**src/rtl/radar_scan_sequencer.sv**
```systemverilog
// Servo sweep sequencer: step, settle, trigger one telemeter measurement, then
// emit an (angle, distance) sample on a valid/ready stream, bouncing between limits.
module radar_scan_sequencer #(
    parameter int POS_W          = 8,
    parameter int DIST_W         = 10,
    parameter int POS_MIN        = 0,
    parameter int POS_MAX        = 180,
    parameter int POS_STEP       = 10,
    parameter int SETTLE_CYCLES  = 5000000,
    parameter int TIMEOUT_CYCLES = 1500000
) (
    input  logic              clk,
    input  logic              reset,
    input  logic              enable,
    output logic [POS_W-1:0]  servo_pos,
    output logic              meas_start,
    input  logic              meas_done,
    input  logic [DIST_W-1:0] meas_dist,
    output logic              sample_valid,
    input  logic              sample_ready,
    output logic [POS_W-1:0]  sample_angle,
    output logic [DIST_W-1:0] sample_dist,
    output logic              sample_timeout,
    output logic              busy,
    output logic              sweep_dir
);

    localparam int CNT_MAX = (SETTLE_CYCLES > TIMEOUT_CYCLES) ? SETTLE_CYCLES : TIMEOUT_CYCLES;
    localparam int CNT_W   = (CNT_MAX > 1) ? $clog2(CNT_MAX) : 1;
    localparam int PW1     = POS_W + 1;
    localparam int PWS     = POS_W + 2;

    localparam logic [CNT_W-1:0]        SETTLE_LOAD  = CNT_W'(SETTLE_CYCLES - 1);
    localparam logic [CNT_W-1:0]        TIMEOUT_LOAD = CNT_W'(TIMEOUT_CYCLES - 1);
    localparam logic [CNT_W-1:0]        CNT_ZERO     = {CNT_W{1'b0}};
    localparam logic [CNT_W-1:0]        CNT_ONE      = CNT_W'(1);
    localparam logic [POS_W-1:0]        POS_RESET    = POS_W'(POS_MIN);
    localparam logic [POS_W:0]          STEP_X       = PW1'(POS_STEP);
    localparam logic [POS_W:0]          MAX_X        = PW1'(POS_MAX);
    localparam logic signed [POS_W+1:0] STEP_S       = PWS'(POS_STEP);
    localparam logic signed [POS_W+1:0] MIN_S        = PWS'(POS_MIN);

    typedef enum logic [2:0] {
        IDLE   = 3'd0,
        SETTLE = 3'd1,
        TRIG   = 3'd2,
        WAIT   = 3'd3,
        EMIT   = 3'd4
    } state_t;

    // Returns {new_dir, new_pos}. Sums are widened so a limit overshoot is
    // detected instead of wrapping; the lower bound uses a signed compare.
    function automatic logic [POS_W:0] step_next(input logic [POS_W-1:0] pos,
                                                 input logic             dir);
        logic [POS_W:0]          up;
        logic signed [POS_W+1:0] dn;
        up = {1'b0, pos} + STEP_X;
        dn = $signed({2'b00, pos}) - STEP_S;
        if (!dir) begin
            if (up <= MAX_X) begin
                step_next = {1'b0, up[POS_W-1:0]};
            end else begin
                step_next = {1'b1, dn[POS_W-1:0]};
            end
        end else begin
            if (dn >= MIN_S) begin
                step_next = {1'b1, dn[POS_W-1:0]};
            end else begin
                step_next = {1'b0, up[POS_W-1:0]};
            end
        end
    endfunction

    state_t              state_r, state_s;
    logic [CNT_W-1:0]    cnt_r, cnt_s;
    logic [POS_W-1:0]    pos_r, pos_s;
    logic                dir_r, dir_s;
    logic                start_r, start_s;
    logic                valid_r, valid_s;
    logic [POS_W-1:0]    angle_r, angle_s;
    logic [DIST_W-1:0]   dist_r, dist_s;
    logic                timeout_r, timeout_s;
    logic                busy_r, busy_s;
    logic [POS_W:0]      step_s;

    // Next-state and next-output logic for the sweep FSM.
    always_comb begin
        state_s   = state_r;
        cnt_s     = cnt_r;
        pos_s     = pos_r;
        dir_s     = dir_r;
        start_s   = 1'b0;
        valid_s   = valid_r;
        angle_s   = angle_r;
        dist_s    = dist_r;
        timeout_s = timeout_r;
        step_s    = step_next(pos_r, dir_r);

        case (state_r)
            IDLE: begin
                if (enable) begin
                    state_s = SETTLE;
                    cnt_s   = SETTLE_LOAD;
                end else begin
                    state_s = IDLE;
                end
            end
            SETTLE: begin
                // meas_start is registered, so it is raised on entry to TRIG
                if (cnt_r == CNT_ZERO) begin
                    state_s = TRIG;
                    start_s = 1'b1;
                end else begin
                    cnt_s = cnt_r - CNT_ONE;
                end
            end
            TRIG: begin
                state_s = WAIT;
                cnt_s   = TIMEOUT_LOAD;
            end
            WAIT: begin
                if (meas_done) begin
                    state_s   = EMIT;
                    valid_s   = 1'b1;
                    angle_s   = pos_r;
                    dist_s    = meas_dist;
                    timeout_s = 1'b0;
                end else if (cnt_r == CNT_ZERO) begin
                    state_s   = EMIT;
                    valid_s   = 1'b1;
                    angle_s   = pos_r;
                    dist_s    = {DIST_W{1'b1}};
                    timeout_s = 1'b1;
                end else begin
                    cnt_s = cnt_r - CNT_ONE;
                end
            end
            EMIT: begin
                // Servo only moves once the consumer has taken the sample
                if (sample_ready) begin
                    valid_s = 1'b0;
                    pos_s   = step_s[POS_W-1:0];
                    dir_s   = step_s[POS_W];
                    if (enable) begin
                        state_s = SETTLE;
                        cnt_s   = SETTLE_LOAD;
                    end else begin
                        state_s = IDLE;
                    end
                end else begin
                    state_s = EMIT;
                end
            end
            default: begin
                state_s = IDLE;
                valid_s = 1'b0;
            end
        endcase

        busy_s = (state_s != IDLE);
    end

    // State and registered-output update with asynchronous reset.
    always_ff @(posedge clk or posedge reset) begin
        if (reset) begin
            state_r   <= IDLE;
            cnt_r     <= CNT_ZERO;
            pos_r     <= POS_RESET;
            dir_r     <= 1'b0;
            start_r   <= 1'b0;
            valid_r   <= 1'b0;
            angle_r   <= {POS_W{1'b0}};
            dist_r    <= {DIST_W{1'b0}};
            timeout_r <= 1'b0;
            busy_r    <= 1'b0;
        end else begin
            state_r   <= state_s;
            cnt_r     <= cnt_s;
            pos_r     <= pos_s;
            dir_r     <= dir_s;
            start_r   <= start_s;
            valid_r   <= valid_s;
            angle_r   <= angle_s;
            dist_r    <= dist_s;
            timeout_r <= timeout_s;
            busy_r    <= busy_s;
        end
    end

    assign servo_pos      = pos_r;
    assign sweep_dir      = dir_r;
    assign meas_start     = start_r;
    assign sample_valid   = valid_r;
    assign sample_angle   = angle_r;
    assign sample_dist    = dist_r;
    assign sample_timeout = timeout_r;
    assign busy           = busy_r;

endmodule

```
**config.mk**
```make
export PLATFORM = asap7
export DESIGN_NAME = radar_scan_sequencer
export DESIGN_NICKNAME = d
export VERILOG_FILES = /design/src/rtl/radar_scan_sequencer.sv
export SDC_FILE = /design/constraint.sdc
export NUM_CORES = 1
export LEC_CHECK = 0
export BUFFER_PORTS_ARGS = -buffer_cell BUFx2_ASAP7_75t_R
export CORE_ASPECT_RATIO = 1.1
export CORE_MARGIN = 2.5
export CORE_UTILIZATION = 35
export CORNER = BC
export CTS_CLUSTER_DIAMETER = 8
export DETAILED_ROUTE_END_ITERATION = 10
export SETUP_SLACK_MARGIN = 5.0
export SLEW_MARGIN = 10
export SYNTH_ARGS = -nofsm -noshare
export SYNTH_HDL_FRONTEND = slang
export SYNTH_SLANG_ARGS = --single-unit
```
**constraint.sdc**
```tcl
# times in ps, capacitances in fF
create_clock -name clk -period 210 [get_ports clk]
set_input_delay 10.5 -clock clk [delete_from_list [all_inputs] [get_ports clk]]
set_output_delay 10.5 -clock clk [all_outputs]
set_load 1 [all_outputs]
```
# Word level (Yosys, flattened, before mapping)

Index checks and enable logic that the tools add are counted.
Widths: inputs -> output; s select.

Output and inout bits: 31
Register bits after elaboration: 57
Input bits: 15

Reduce and logical (&&, ||, !) cells: 10
Equality and inequality tests: 7
$add $sub $neg: 3
Bitwise logic cells: 1
Magnitude comparators: 2
Mux-type cells: 25

Operators with widths:

| cell                  | count |
|---|---|
| $pmux 23 s5           | 1 |
| $mux 23               | 4 |
| $mux 9                | 3 |
| $logic_not 23->1      | 1 |
| $sub 23x1->23 const B | 1 |
| $mux 10               | 2 |
| $mux 8                | 2 |
| $pmux 3 s5            | 1 |
| $mux 3                | 4 |
| $add 8x4->9 const B   | 1 |
| $ge 9x1->1 const B    | 1 |
| $le 9x8->1 const B    | 1 |
| $sub 8x4->9 const B   | 1 |
| $mux 1                | 7 |
| $eq 3x2->1 const B    | 2 |
| $reduce_and 3->1      | 2 |
| $reduce_bool 5->1     | 1 |
| $ne 2x2->1 const B    | 2 |
| $reduce_and 2->1      | 2 |
| $eq 3x1->1 const B    | 1 |
| $eq 3x3->1 const B    | 1 |
| $logic_not 3->1       | 1 |
| $ne 3x3->1 const B    | 1 |
| $pmux 1 s3            | 1 |
| 4 further kinds       | 4 |

# Depth between registers and ports, before layout

Gate-level depths: netlist of run 1.

Depth in word-level cells: 5
Depth in mapped cells: 8

# Least setup slack after synthesis of run 1

Ideal clock, no wire load.

Kind: reg2reg
From: register cnt_r[11]
To: register cnt_r[2]
Arrival time: 203.5 ps
Cell stages (with the launch flop): 7
Clock period less this slack: 218.2 ps
Path slack: -8.2 ps
Path buffers: 1
Setup time: 14.7 ps
Cells stage by stage: DFFASRHQNx1 > AND5x1 > AND3x1 > AND4x1 > OR3x1 > BUFx2 > OA22x2

Word-level cells in the longest chain between the ends: 4

RTL lines:

| what                   | RTL line | source |
|---|---|---|
| from (decl)            | 75       | `logic [CNT_W-1:0] cnt_r, cnt_s;` |
| from (signal assigned) | 178      | `cnt_r <= cnt_s;` |
| $logic_not 23->1 *     | 110, 128 |  |
| $mux 23 *              | -        |  |
| $mux 23                | -        |  |
| $pmux 23 s5 *          | -        |  |

Mark *: on every way between the ends. The rest lies on a longest branch, timed or not. The select of a mux whose other input is x is not followed.
A chain may end at the register's enable or synchronous reset.

# Worst setup path after layout of run 1

From: register state_r[0]
To: register cnt_r[18]

Word-level cells in the longest chain between the ends: 3
Elaborated cells on any way between the ends: 10

RTL lines:

| what                                                             | RTL line | source |
|---|---|---|
| from (decl)                                                      | 74       | `state_t state_r, state_s;` |
| from (signal assigned)                                           | 177      | `state_r <= state_s;` |
| $eq 3x3->1, or another cell as far along                         | 99       | `case (state_r)` |
| $reduce_bool 5->1 (no source line) or $ne 2x2->1 (tied branches) | -        |  |
| $reduce_and 3->1 (no source line)                                | -        |  |

Parallel ways exist; a longest one is shown, timed or not.

==> results of run 1 <==
## state kept, by name (all words and copies together) (netlist names)
name            cells
busy                1
cnt_r              23
meas_start          1
sample_angle        7
sample_dist        10
sample_timeout      1
sample_valid        1
servo_pos           7
state_r             3
sweep_dir           1
## cells by family after synthesis
logic type / count (synthesis) / share of synthesized area, %
AO/OA/AOI/OAI: 99 / 23.6
other: 2 / 0.180
flip-flops: 55 / 42.9
AND/OR/NAND/NOR: 99 / 19.8
XOR/XNOR: 10 / 3.30
buffers and inverters: 89 / 10.2
## where the power goes
group / switching [uW] / total [uW] / internal (uW) / leakage, uW
logic: 366 / 752 / 386 / 0.0312
clock network: 134 / 221 / 86.3 / 0.000680
registers: 57.6 / 526 / 468 / 0.00651
total: 558 / 1500 / 941 / 0.0384
## tightest hold or removal path, cell delays in order
cell	delay (ps)
BUFx2	10
INVx1	5
BUFx3	48
## per-stage QoR
stage	setup TNS, ps	instances	instance area, um^2	util, %	hold slack [ps]
2_1_floorplan	-3.11	409	51.3	-	12.3
3_3_place_gp	0	570	59.7	44.0	25.0
3_5_place_dp	0	570	59.7	44.0	25.1
4_1_cts	0	613	63.2	46.5	0.332
5_1_grt	0	622	64.4	47.4	2.60
6_report	0	622	64.4	47.4	-1.72
## per-layer routing
layer / vias to the layer above / routed length [um] / track usage, %
M7: - / 0 / 0
M6: 0 / 0 / 0
M5: 0 / 30 / 1.32
M4: 24 / 88 / 1.15
M3: 191 / 549 / 9.57
M2: 2199 / 482 / 11.5
M1: 1521 / - / -
## area by class of cell
cell class                      count  area (um^2)
Fill cell                         710         71.5
Multi-Input combinational cell    209         23.2
Sequential cell                    55         20.8
Timing Repair Buffer              137         11.4
Inverter                           66         2.89
Tap cell                           90         2.62
Tie cell                           57         2.49
Clock buffer                        6        0.685
Clock inverter                      2        0.190
## synth_stat cells (3+ instances only)
cell type	instances
INVx1	66
AOI22x1	11
XNOR2x2	8
NAND2x1	11
AO22x1	3
OR3x1	13
AND5x1	7
OA211x2	12
AND2x2	11
NAND3x1	3
AOI21x1	8
OA22x2	6
AND4x1	16
BUFx3	3
DFFASRHQNx1	55
AO21x1	25
OAI22x1	3
OR4x1	6
OAI21x1	6
AND3x1	25
BUFx2	17
OA21x2	18
## path summary, 6_finish.rpt
path | startpoint | endpoint | slack (ps)
worst max-delay path | state_r[0]$_DFF_PP0_ | cnt_r[18]$_DFFE_PP0P_ | 3
worst min-delay path | reset | busy$_DFF_PP0_ | -2
worst max register to register | state_r[0]$_DFF_PP0_ | cnt_r[18]$_DFFE_PP0P_ | 3
worst min register to register | sample_valid$_DFFE_PP0P_ | sample_valid$_DFFE_PP0P_ | 38
max in group asynchronous | reset | cnt_r[22]$_DFFE_PP0P_ | 182
min in group clk | meas_done | sample_timeout$_DFFE_PP0P_ | 6
## timing repair
item,in CTS,in global routing
pin swaps,0,4
cloned,0,1
setup buffers,0,8
gates resized for setup,1,6
hold buffers,35,0
setup endpoints to repair,4,34
hold endpoints to repair,14,0
==> results by group, run 1 <==
Place
  • Pre-CTS setup slack: 4.56 ps
  • IO buf count: 43
  • Final GP Congestion: 0.572
  • Post-DP HPWL: 846 um

Clock tree
  • Clk buf depth: 2
  • CTS buffer count: 5
  • Clock-pin transition on the worst setup and hold timing paths: 23 ps
  • CTS tree: done
  • Clk root buf: BUFx4
  • H-tree Lvls: 2
  • Worst-skew pair later-pin latency: 46 ps
  • Clock Sinks: 55

Timing
  • Final setup violation count: 0
  • Hold Slack: -1.72 ps
  • Final period util: 98.4%
  • Final Critical Period: between 200 and 250 ps
  • Final Max Tran Viols: 0
  • Max Freq: 4840 MHz
  • Final worst slack: 3.43 ps
  • RSZ-0062 raised after global routing: true
  • Worst Max-Slew Pin Slew: roughly 130 ps
  • Worst slew margin: 60.6%
  • Final Hold Violating Endpoints: 6
  • Fin Clk Skew: a little under 4 ps

Floorplanning
  • Die ar.: around 280 um^2
  • DIE HEIGHT: 17.4 um
  • Site Rows: 45
  • Core ar.: roughly 140 um^2
  • Initial core utilization: 35.8%
  • Ports: 46
  • Die span in x: approximately 16 um

Final layout
  • Share of cells above drive strength 1: 40.4%
  • Antenna cells: 0
  • Most frequent cells in the layout: BUFx2, INVx1, DFFASRHQNx1, TIEHIx1, BUFx3
  • Area grow syn2layout: 32.5%
  • Most common cell after layout, fill and taps aside: BUFx2
  • Fin nets: 546

Route
  • Routed WL per cell: about 1.9 um
  • DRT Pass-1 Iters: 4
  • DRC viols: 0
  • Drt first-iter violations: 85
  • Vias per Instance: 6.33
  • Vias: 3935
  • Final wirelength: 1.15 mm
  • Antenna-violating nets left: 0

Power
  • Worst vdd rail ir drop: 8.72 mV
  • P per Cell Area: 23300 nW/um^2
  • Pleak: between 0.03 and 0.04 uW
  • Final Power: 1500 uW

Global route
  • Tot GR Track Use: 4.86%
  • First-pass GRT wire length: 1.80 mm
  • Number of global-route vias before repair: ~3600
  • Congestion Overflow GR: 0
  • Largest net degree at the start of global routing: 56

Worst setup path
  • Stages on the worst setup path: 6
  • Crit-path max cell delay: 47 ps
  • Crit path launch type: register
  • Sequence of cells on the critical path: OA211x2 > AND2x4 > OR4x2 > BUFx3 > OA211x2 > OA22x2
  • WS Path Type: reg2reg
  • Crit end category: register
  • Worst Path Arrival: about 250 ps
  • CP delay by family, top: compound AO/OA/AOI/OAI gates
  • Buf/Inv on CP: 1
  • Slowest CP cell: DFFASRHQNx1
  • CP max FO: 8
  • Reg2Reg Depth: 6
  • Worst EP required: 253 ps
  • Most used cell, CP: OA211x2

Synthesis
  • Synth Flop Type: DFFASRHQNx1
  • Mapped Area: 48.6 um^2
  • Syn Inst Count: 354
  • Synth area leaders: DFFASRHQNx1, INVx1, AND3x1, AO21x1, OA21x2
  • Avg Cell Area, Syn: 0.137 um^2
  • Area leader, netlist: DFFASRHQNx1
  • Number of synthesized register bits: 55
  • Synth warn: 1
  • Synth cell types: 36
  • Top cell type's share of synthesized area: 42.9%
  • Seq/Total Area, Yosys: 42.9%
  • Share of synthesized registers carrying an async set or reset: 100%

Flow run
  • Maxcap violations: 0

Status
  • Status: complete, but fails checks
  • Failing checks: negative hold slack

Min path
  • Worst Hold Class: in2async
Note: power is estimated with default switching activity, not from simulation.
==> inputs of run 2 (changes only) <==
Settings changed: GPL_TIMING_DRIVEN set to 0.
==> run 2 against run 1 <==
Compared with the run above: the flow finishes with violations (negative setup slack); register-to-register slack worse by 6 ps; cell area rose by 2.2%; count of clock-buffer cells in the layout shrank 1; sequential cell count is the same; sequential power is 2% higher; sequential share of layout area shrank 0.69 points; first-iteration DRC count fell by 28%; via count shrank 0.13%; cell count increased by 0.96%; largest power group unchanged.
==> results by group, run 2 (same netlist as run 1, synthesis figures left out) <==
Route
  • Final wirelength: 1.15 mm (about the same)
  • Antenna-violating nets left: 0 (unchanged)
  • DRC viols: 0 (unchanged)
  • DRT Pass-1 Iters: 2 (was 4)
  • Routed WL per cell: 1.82 um (was 1.85 um)
  • Vias: 3930 (was 3935)
  • Drt first-iter violations: 61 (was 85)
  • Vias per Instance: 6.26 (was 6.33)

Clock tree
  • Clock Sinks: 55 (unchanged)
  • CTS tree: done (unchanged)
  • Clock-pin transition on the worst setup and hold timing paths: 22 ps (was 23 ps)
  • CTS buffer count: 5 (unchanged)
  • Clk root buf: BUFx4 (unchanged)
  • Clk buf depth: 2 (unchanged)
  • Worst-skew pair later-pin latency: 46 ps (about the same)
  • H-tree Lvls: 2 (unchanged)

Place
  • Post-DP HPWL: 801 um (was 846 um)
  • IO buf count: 43 (unchanged)
  • Placed cell count: 543 (was 570)
  • Pre-CTS setup slack: -15.6 ps (was 4.56 ps)
  • Placed Area: 57.4 um^2 (was 59.7 um^2)
  • Final GP Congestion: 0.524 (was 0.572)

Final layout
  • Most frequent cells in the layout: BUFx2, INVx1, DFFASRHQNx1, TIEHIx1, BUFx3 (unchanged)
  • Post-Layout Cell Count: 628 (was 622)
  • Share of cells above drive strength 1: 42.9% (was 40.4%)
  • Most common cell after layout, fill and taps aside: BUFx2 (unchanged)
  • Final cell utilization of the core: 48.4% (was 47.4%)
  • Top reg by flops: cnt_r (unchanged)
  • Area grow syn2layout: 35.4% (was 32.5%)
  • Largest register FFs: 23 (unchanged)
  • Antenna cells: 0 (unchanged)
  • Design area: 65.8 um^2 (was 64.4 um^2)
  • Fin nets: 553 (was 546)

Floorplanning
  • Initial core utilization: 35.8% (unchanged)
  • Site Rows: 45 (unchanged)
  • Ports: 46 (unchanged)
  • Die span in x: 16.2 um (unchanged)
  • DIE HEIGHT: 17.4 um (unchanged)
  • Die ar.: 282 um^2 (unchanged)
  • Core ar.: 136 um^2 (unchanged)

Global route
  • Congestion Overflow GR: 0 (unchanged)
  • Number of global-route vias before repair: 3589 (was 3559)
  • First-pass GRT wire length: 1.80 mm (about the same)
  • Tot GR Track Use: 4.84% (was 4.86%)
  • Largest net degree at the start of global routing: 33 (was 56)

Worst setup path
  • CP max FO: 6 (was 8)
  • Reg2Reg Depth: 7 (was 6)
  • Sequence of cells on the critical path: BUFx3 > AND4x2 > NAND3x2 > OR4x2 > BUFx6f > OA211x2 > OAI21x1 (was OA211x2 > AND2x4 > OR4x2 > BUFx3 > OA211x2 > OA22x2)
  • R2R Path Start: cnt_r[6]$_DFFE_PP0P_ (was state_r[0]$_DFF_PP0_)
  • Reg2reg end: cnt_r[22]$_DFFE_PP0P_ (was cnt_r[18]$_DFFE_PP0P_)
  • Crit path launch type: register (unchanged)
  • Crit end category: register (unchanged)
  • WS Path Type: reg2reg (unchanged)
  • Worst EP required: 244 ps (was 253 ps)
  • R2R Setup Slk: -3 ps (was 3 ps)
  • Crit path from: cnt_r[6]$_DFFE_PP0P_ (was state_r[0]$_DFF_PP0_)
  • Crit-path max cell delay: 42 ps (was 47 ps)
  • Slowest CP cell: DFFASRHQNx1 (unchanged)
  • Worst Path Arrival: 246 ps (was 250 ps)

Timing
  • Final Max Tran Viols: 0 (unchanged)
  • Final Critical Period: 213 ps (was 207 ps)
  • Final worst slack: -2.77 ps (was 3.43 ps)
  • Final Hold Violating Endpoints: 0 (was 6)
  • Worst Max-Slew Pin Slew: 86.1 ps (was 126 ps)
  • Max Freq: 4700 MHz (was 4840 MHz)
  • Fin Clk Skew: 3.33 ps (was 3.92 ps)
  • RSZ-0062 raised after global routing: true (unchanged)
  • Final period util: 101% (was 98.4%)
  • Final setup violation count: 18 (was 0)
  • Worst slew margin: 73.1% (was 60.6%)

Power
  • P per Cell Area: 22900 nW/um^2 (was 23300 nW/um^2)
  • Pleak: 0.0394 uW (was 0.0384 uW)
  • Worst vdd rail ir drop: 9.67 mV (was 8.72 mV)

Flow run
  • Maxcap violations: 0 (unchanged)

Status
  • Status: complete, but fails checks (unchanged)
  • Failing checks: negative setup slack (was negative hold slack)

Min path
  • Worst Hold Class: in2async (unchanged)
run 2: cell count changes in the layout (fill, tap and decap cells not counted), sizes merged:
| cell | delta |
|---|---|
| NAND2 | -1 |
| BUF | +7 |
run 2: critical path, delay by kind of cell (launching register included):
family          cells  cell delay, ps
compound gates      2              35
simple gates        3              86
buf+inv             2              36
flops               1              42
run 2: how the worst max path moves through the flow:
stage                            endpoint  depth (start not counted)
2_1_floorplan       cnt_r[11]$_DFFE_PP0P_                          7
3_3_place_gp   sample_dist[1]$_DFFE_PP0P_                          8
3_5_place_dp   sample_dist[3]$_DFFE_PP0P_                          8
4_1_cts             cnt_r[22]$_DFFE_PP0P_                          7
5_1_grt             cnt_r[22]$_DFFE_PP0P_                          7
6_report            cnt_r[22]$_DFFE_PP0P_                          7
run 2: metrics by stage:
stage / TNS [ps] / total power, uW / hold WS [ps]
6_report: -27.5 / 1510 / 2.54
3_3_place_gp: -410 / 1180 / 25.0
3_5_place_dp: -436 / 1190 / 25.3
4_1_cts: -104 / 1460 / 2.81
5_1_grt: -133 / 1570 / 2.58
2_1_floorplan: -3.11 / 1070 / 12.3
run 2: layout make-up:
| cell class | count | area, um^2 |
|---|---|---|
| plain buffers | 22 | 2.32 |
| tie cells | 57 | 2.49 |
| multi-input cells | 208 | 23.8 |
| well taps | 90 | 2.62 |
| repair buffers | 123 | 10.1 |
| clock inverters | 2 | 0.160 |
| inverters | 66 | 2.92 |
| clock buffers | 5 | 0.510 |
| fillers | 689 | 70.1 |
| flip-flops and latches | 55 | 20.8 |
run 2: repair_timing:
item / 4_1_cts / 5_1_grt
cloned: 2 / 3
endpoints found under the setup margin: 47 / 47
setup buffers: 17 / 19
endpoints found under the hold margin: 37 / 0
resized for setup: 18 / 15
pin swaps: 13 / 13
hold buffers: 38 / 0
run 2: per-layer routing:
| metal | global-route usage (%) | vias up | wire length [um] |
|---|---|---|---|
| M4 | 1.49 | 23 | 86 |
| M3 | 9.97 | 190 | 560 |
| M1 | - | 1532 | - |
| M6 | 0 | 0 | 0 |
| M5 | 1.05 | 0 | 23 |
| M2 | 10.8 | 2185 | 474 |
| M7 | 0 | - | 0 |
run 2: power by group:
group | leakage, uW | switching (uW) | total [uW] | internal, uW
logic | 0.0324 | 369 | 781 | 412
clock network | 0.000495 | 129 | 192 | 63.6
registers | 0.00651 | 66.4 | 534 | 468
total | 0.0394 | 565 | 1510 | 944
==> inputs of run 3 (changes only) <==
Settings changed: CELL_PAD_IN_SITES_DETAIL_PLACEMENT set to 1, CELL_PAD_IN_SITES_GLOBAL_PLACEMENT set to 2, PLACE_DENSITY_LB_ADDON set to 0.1.
==> run 3 against run 2 <==
Compared with the run above: the run still ends with negative setup slack unresolved; non-clock buffer count unchanged; core utilization up 0.13 points; critical path depth down 1; sequential power about the same; fmax down 1.5%; sequential cell count unchanged; die area unchanged; first-iteration DRC count up 23%; clock power up 19%; worst setup slack worse by 3.2 ps; count of clock-buffer cells in the layout up 2; power up 1.9%; critical endpoint unchanged.
==> results by group, run 3 (same netlist as run 1, synthesis figures left out) <==
Status
  • Status: complete, but fails checks (unchanged)
  • Failing checks: negative setup slack (unchanged)

Timing
  • Final setup violation count: 32 (was 18)
  • Worst slew margin: 71.6% (was 73.1%)
  • Final period util: 103% (was 101%)
  • Fin Clk Skew: 3.24 ps (was 3.33 ps)
  • Worst Max-Slew Pin Slew: 90.8 ps (was 86.1 ps)
  • Final Critical Period: 216 ps (was 213 ps)
  • Final Max Tran Viols: 0 (unchanged)
  • Max Freq: 4630 MHz (was 4700 MHz)
  • Final Hold Violating Endpoints: 0 (unchanged)
  • RSZ-0062 raised after global routing: true (unchanged)
  • Final worst slack: -5.99 ps (was -2.77 ps)

Clock tree
  • H-tree Lvls: 2 (unchanged)
  • CTS tree: done (unchanged)
  • Clock Sinks: 55 (unchanged)
  • Worst-skew pair later-pin latency: 45 ps (was 46 ps)
  • Clk buf depth: 2 (unchanged)
  • CTS buffer count: 5 (unchanged)
  • Clk root buf: BUFx4 (unchanged)
  • Clock-pin transition on the worst setup and hold timing paths: 23 ps (was 22 ps)

Final layout
  • Most frequent cells in the layout: BUFx2, INVx1, DFFASRHQNx1, TIEHIx1, BUFx3 (unchanged)
  • Fill count: 951 (was 689)
  • Top reg by flops: cnt_r (unchanged)
  • Design area: 65.9 um^2 (was 65.8 um^2)
  • Largest register FFs: 23 (unchanged)
  • Fin nets: 553 (unchanged)
  • Final cell utilization of the core: 48.5% (was 48.4%)
  • Area grow syn2layout: 35.8% (was 35.4%)
  • Antenna cells: 0 (unchanged)
  • Share of cells above drive strength 1: 43.0% (was 42.9%)
  • Most common cell after layout, fill and taps aside: BUFx2 (unchanged)
  • Post-Layout Cell Count: 629 (was 628)

Place
  • Final GP Congestion: 0.510 (was 0.524)
  • Placed Area: 57.4 um^2 (unchanged)
  • Post-DP HPWL: 896 um (was 801 um)
  • IO buf count: 43 (unchanged)
  • Placed cell count: 543 (unchanged)

Floorplanning
  • Die ar.: 282 um^2 (unchanged)
  • Ports: 46 (unchanged)
  • DIE HEIGHT: 17.4 um (unchanged)
  • Core ar.: 136 um^2 (unchanged)
  • Initial core utilization: 35.8% (unchanged)
  • Site Rows: 45 (unchanged)
  • Die span in x: 16.2 um (unchanged)

Worst setup path
  • Slowest CP cell: DFFASRHQNx1 (unchanged)
  • Sequence of cells on the critical path: AND4x2 > NAND3x2 > OR4x2 > BUFx6f > OA211x2 > OAI21x1 (was BUFx3 > AND4x2 > NAND3x2 > OR4x2 > BUFx6f > OA211x2 > OAI21x1)
  • CP delay by family, top: simple AND/OR/NAND/NOR gates (unchanged)
  • Worst Path Arrival: 247 ps (was 246 ps)
  • Crit path launch type: register (unchanged)
  • R2R Setup Slk: -6 ps (was -3 ps)
  • Crit path from: cnt_r[1]$_DFFE_PP0P_ (was cnt_r[6]$_DFFE_PP0P_)
  • R2R Path Start: cnt_r[1]$_DFFE_PP0P_ (was cnt_r[6]$_DFFE_PP0P_)
  • Worst EP required: 241 ps (was 244 ps)
  • CP max FO: 6 (unchanged)
  • WS Path Type: reg2reg (unchanged)
  • Buf/Inv on CP: 1 (was 2)
  • Crit-path max cell delay: 54 ps (was 42 ps)
  • Crit end category: register (unchanged)

Global route
  • Largest net degree at the start of global routing: 31 (was 33)
  • Number of global-route vias before repair: 3729 (was 3589)
  • Tot GR Track Use: 5.55% (was 4.84%)
  • Congestion Overflow GR: 0 (unchanged)
  • First-pass GRT wire length: 2.01 mm (was 1.80 mm)

Route
  • Routed WL per cell: 2.08 um (was 1.82 um)
  • Vias: 3962 (was 3930)
  • WL M3: 703 um (was 560 um)
  • Drt first-iter violations: 75 (was 61)
  • Max layer used: M5 (unchanged)
  • WL M4: 62 um (was 86 um)
  • Vias per Instance: 6.30 (was 6.26)
  • Antenna-violating nets left: 0 (unchanged)
  • DRC viols: 0 (unchanged)
  • DRT M2 WL: 511 um (was 474 um)
  • DRT Pass-1 Iters: 3 (was 2)
  • Final wirelength: 1.31 mm (was 1.15 mm)

Flow run
  • Maxcap violations: 0 (unchanged)

Power
  • Worst vdd rail ir drop: 6.84 mV (was 9.67 mV)
  • Pleak: 0.0398 uW (was 0.0394 uW)
  • P per Cell Area: 23300 nW/um^2 (was 22900 nW/um^2)
  • Final Power: 1540 uW (was 1510 uW)

Min path
  • Worst Hold Class: in2async (unchanged)
## run 3: what timing repair did
item                                    in CTS  in global routing
pin swaps                                   10                 16
setup buffers                               20                 17
cloned                                       2                  2
gates resized for setup                     23                 16
endpoints found under the setup margin      50                 48
hold buffers                                38                  0
endpoints found under the hold margin       39                  0
## run 3: metal layers
metal	vias up	global-route usage (%)
M1	1533	-
M2	2266	11.4
M3	134	12.7
M4	29	1.11
M5	0	1.28
M6	0	0
M7	-	0
## run 3: layout make-up
class,count,area [um^2],area share (%)
tie cells,57,2.49,3.78
plain buffers,22,2.39,3.63
well taps,90,2.62,3.98
multi-input cells,208,23.6,35.9
clock inverters,1,0.0875,0.133
repair buffers,123,10.1,15.3
clock buffers,7,0.816,1.24
inverters,66,2.95,4.47
flip-flops and latches,55,20.8,31.6
## run 3: worst paths after layout
path | end | cells after the start
max | cnt_r[22]$_DFFE_PP0P_ | 6
min | sample_dist[8]$_DFFE_PP0P_ | 4
max reg2reg | cnt_r[22]$_DFFE_PP0P_ | 6
min reg2reg | sample_dist[1]$_DFFE_PP0P_ | 1
max in group asynchronous | state_r[0]$_DFF_PP0_ | 5
min in group clk | sample_dist[6]$_DFFE_PP0P_ | 6
## run 3: stage by stage
step	hold WS [ps]	setup slack (ps)	TNS [ps]
finish	5.48	-5.99	-103
global route	6.28	-10.4	-260
CTS	5.27	-12.2	-275
detailed placement	25.3	-18.3	-549
global placement	24.9	-17.2	-535
floorplan	12.3	-1.34	-3.11
## run 3: worst min-delay path, cell delays in order
cell,delay [ps]
BUFx2,10
BUFx2,12
BUFx2,13
INVx2,33
## run 3: power by group
| part | total [uW] | switching (uW) | internal (uW) | leakage [uW] |
|---|---|---|---|---|
| sequential | 534 | 66.3 | 468 | 0.00651 |
| clock | 229 | 130 | 99.0 | 0.000718 |
| combinational | 773 | 377 | 396 | 0.0326 |
| total | 1540 | 573 | 964 | 0.0398 |
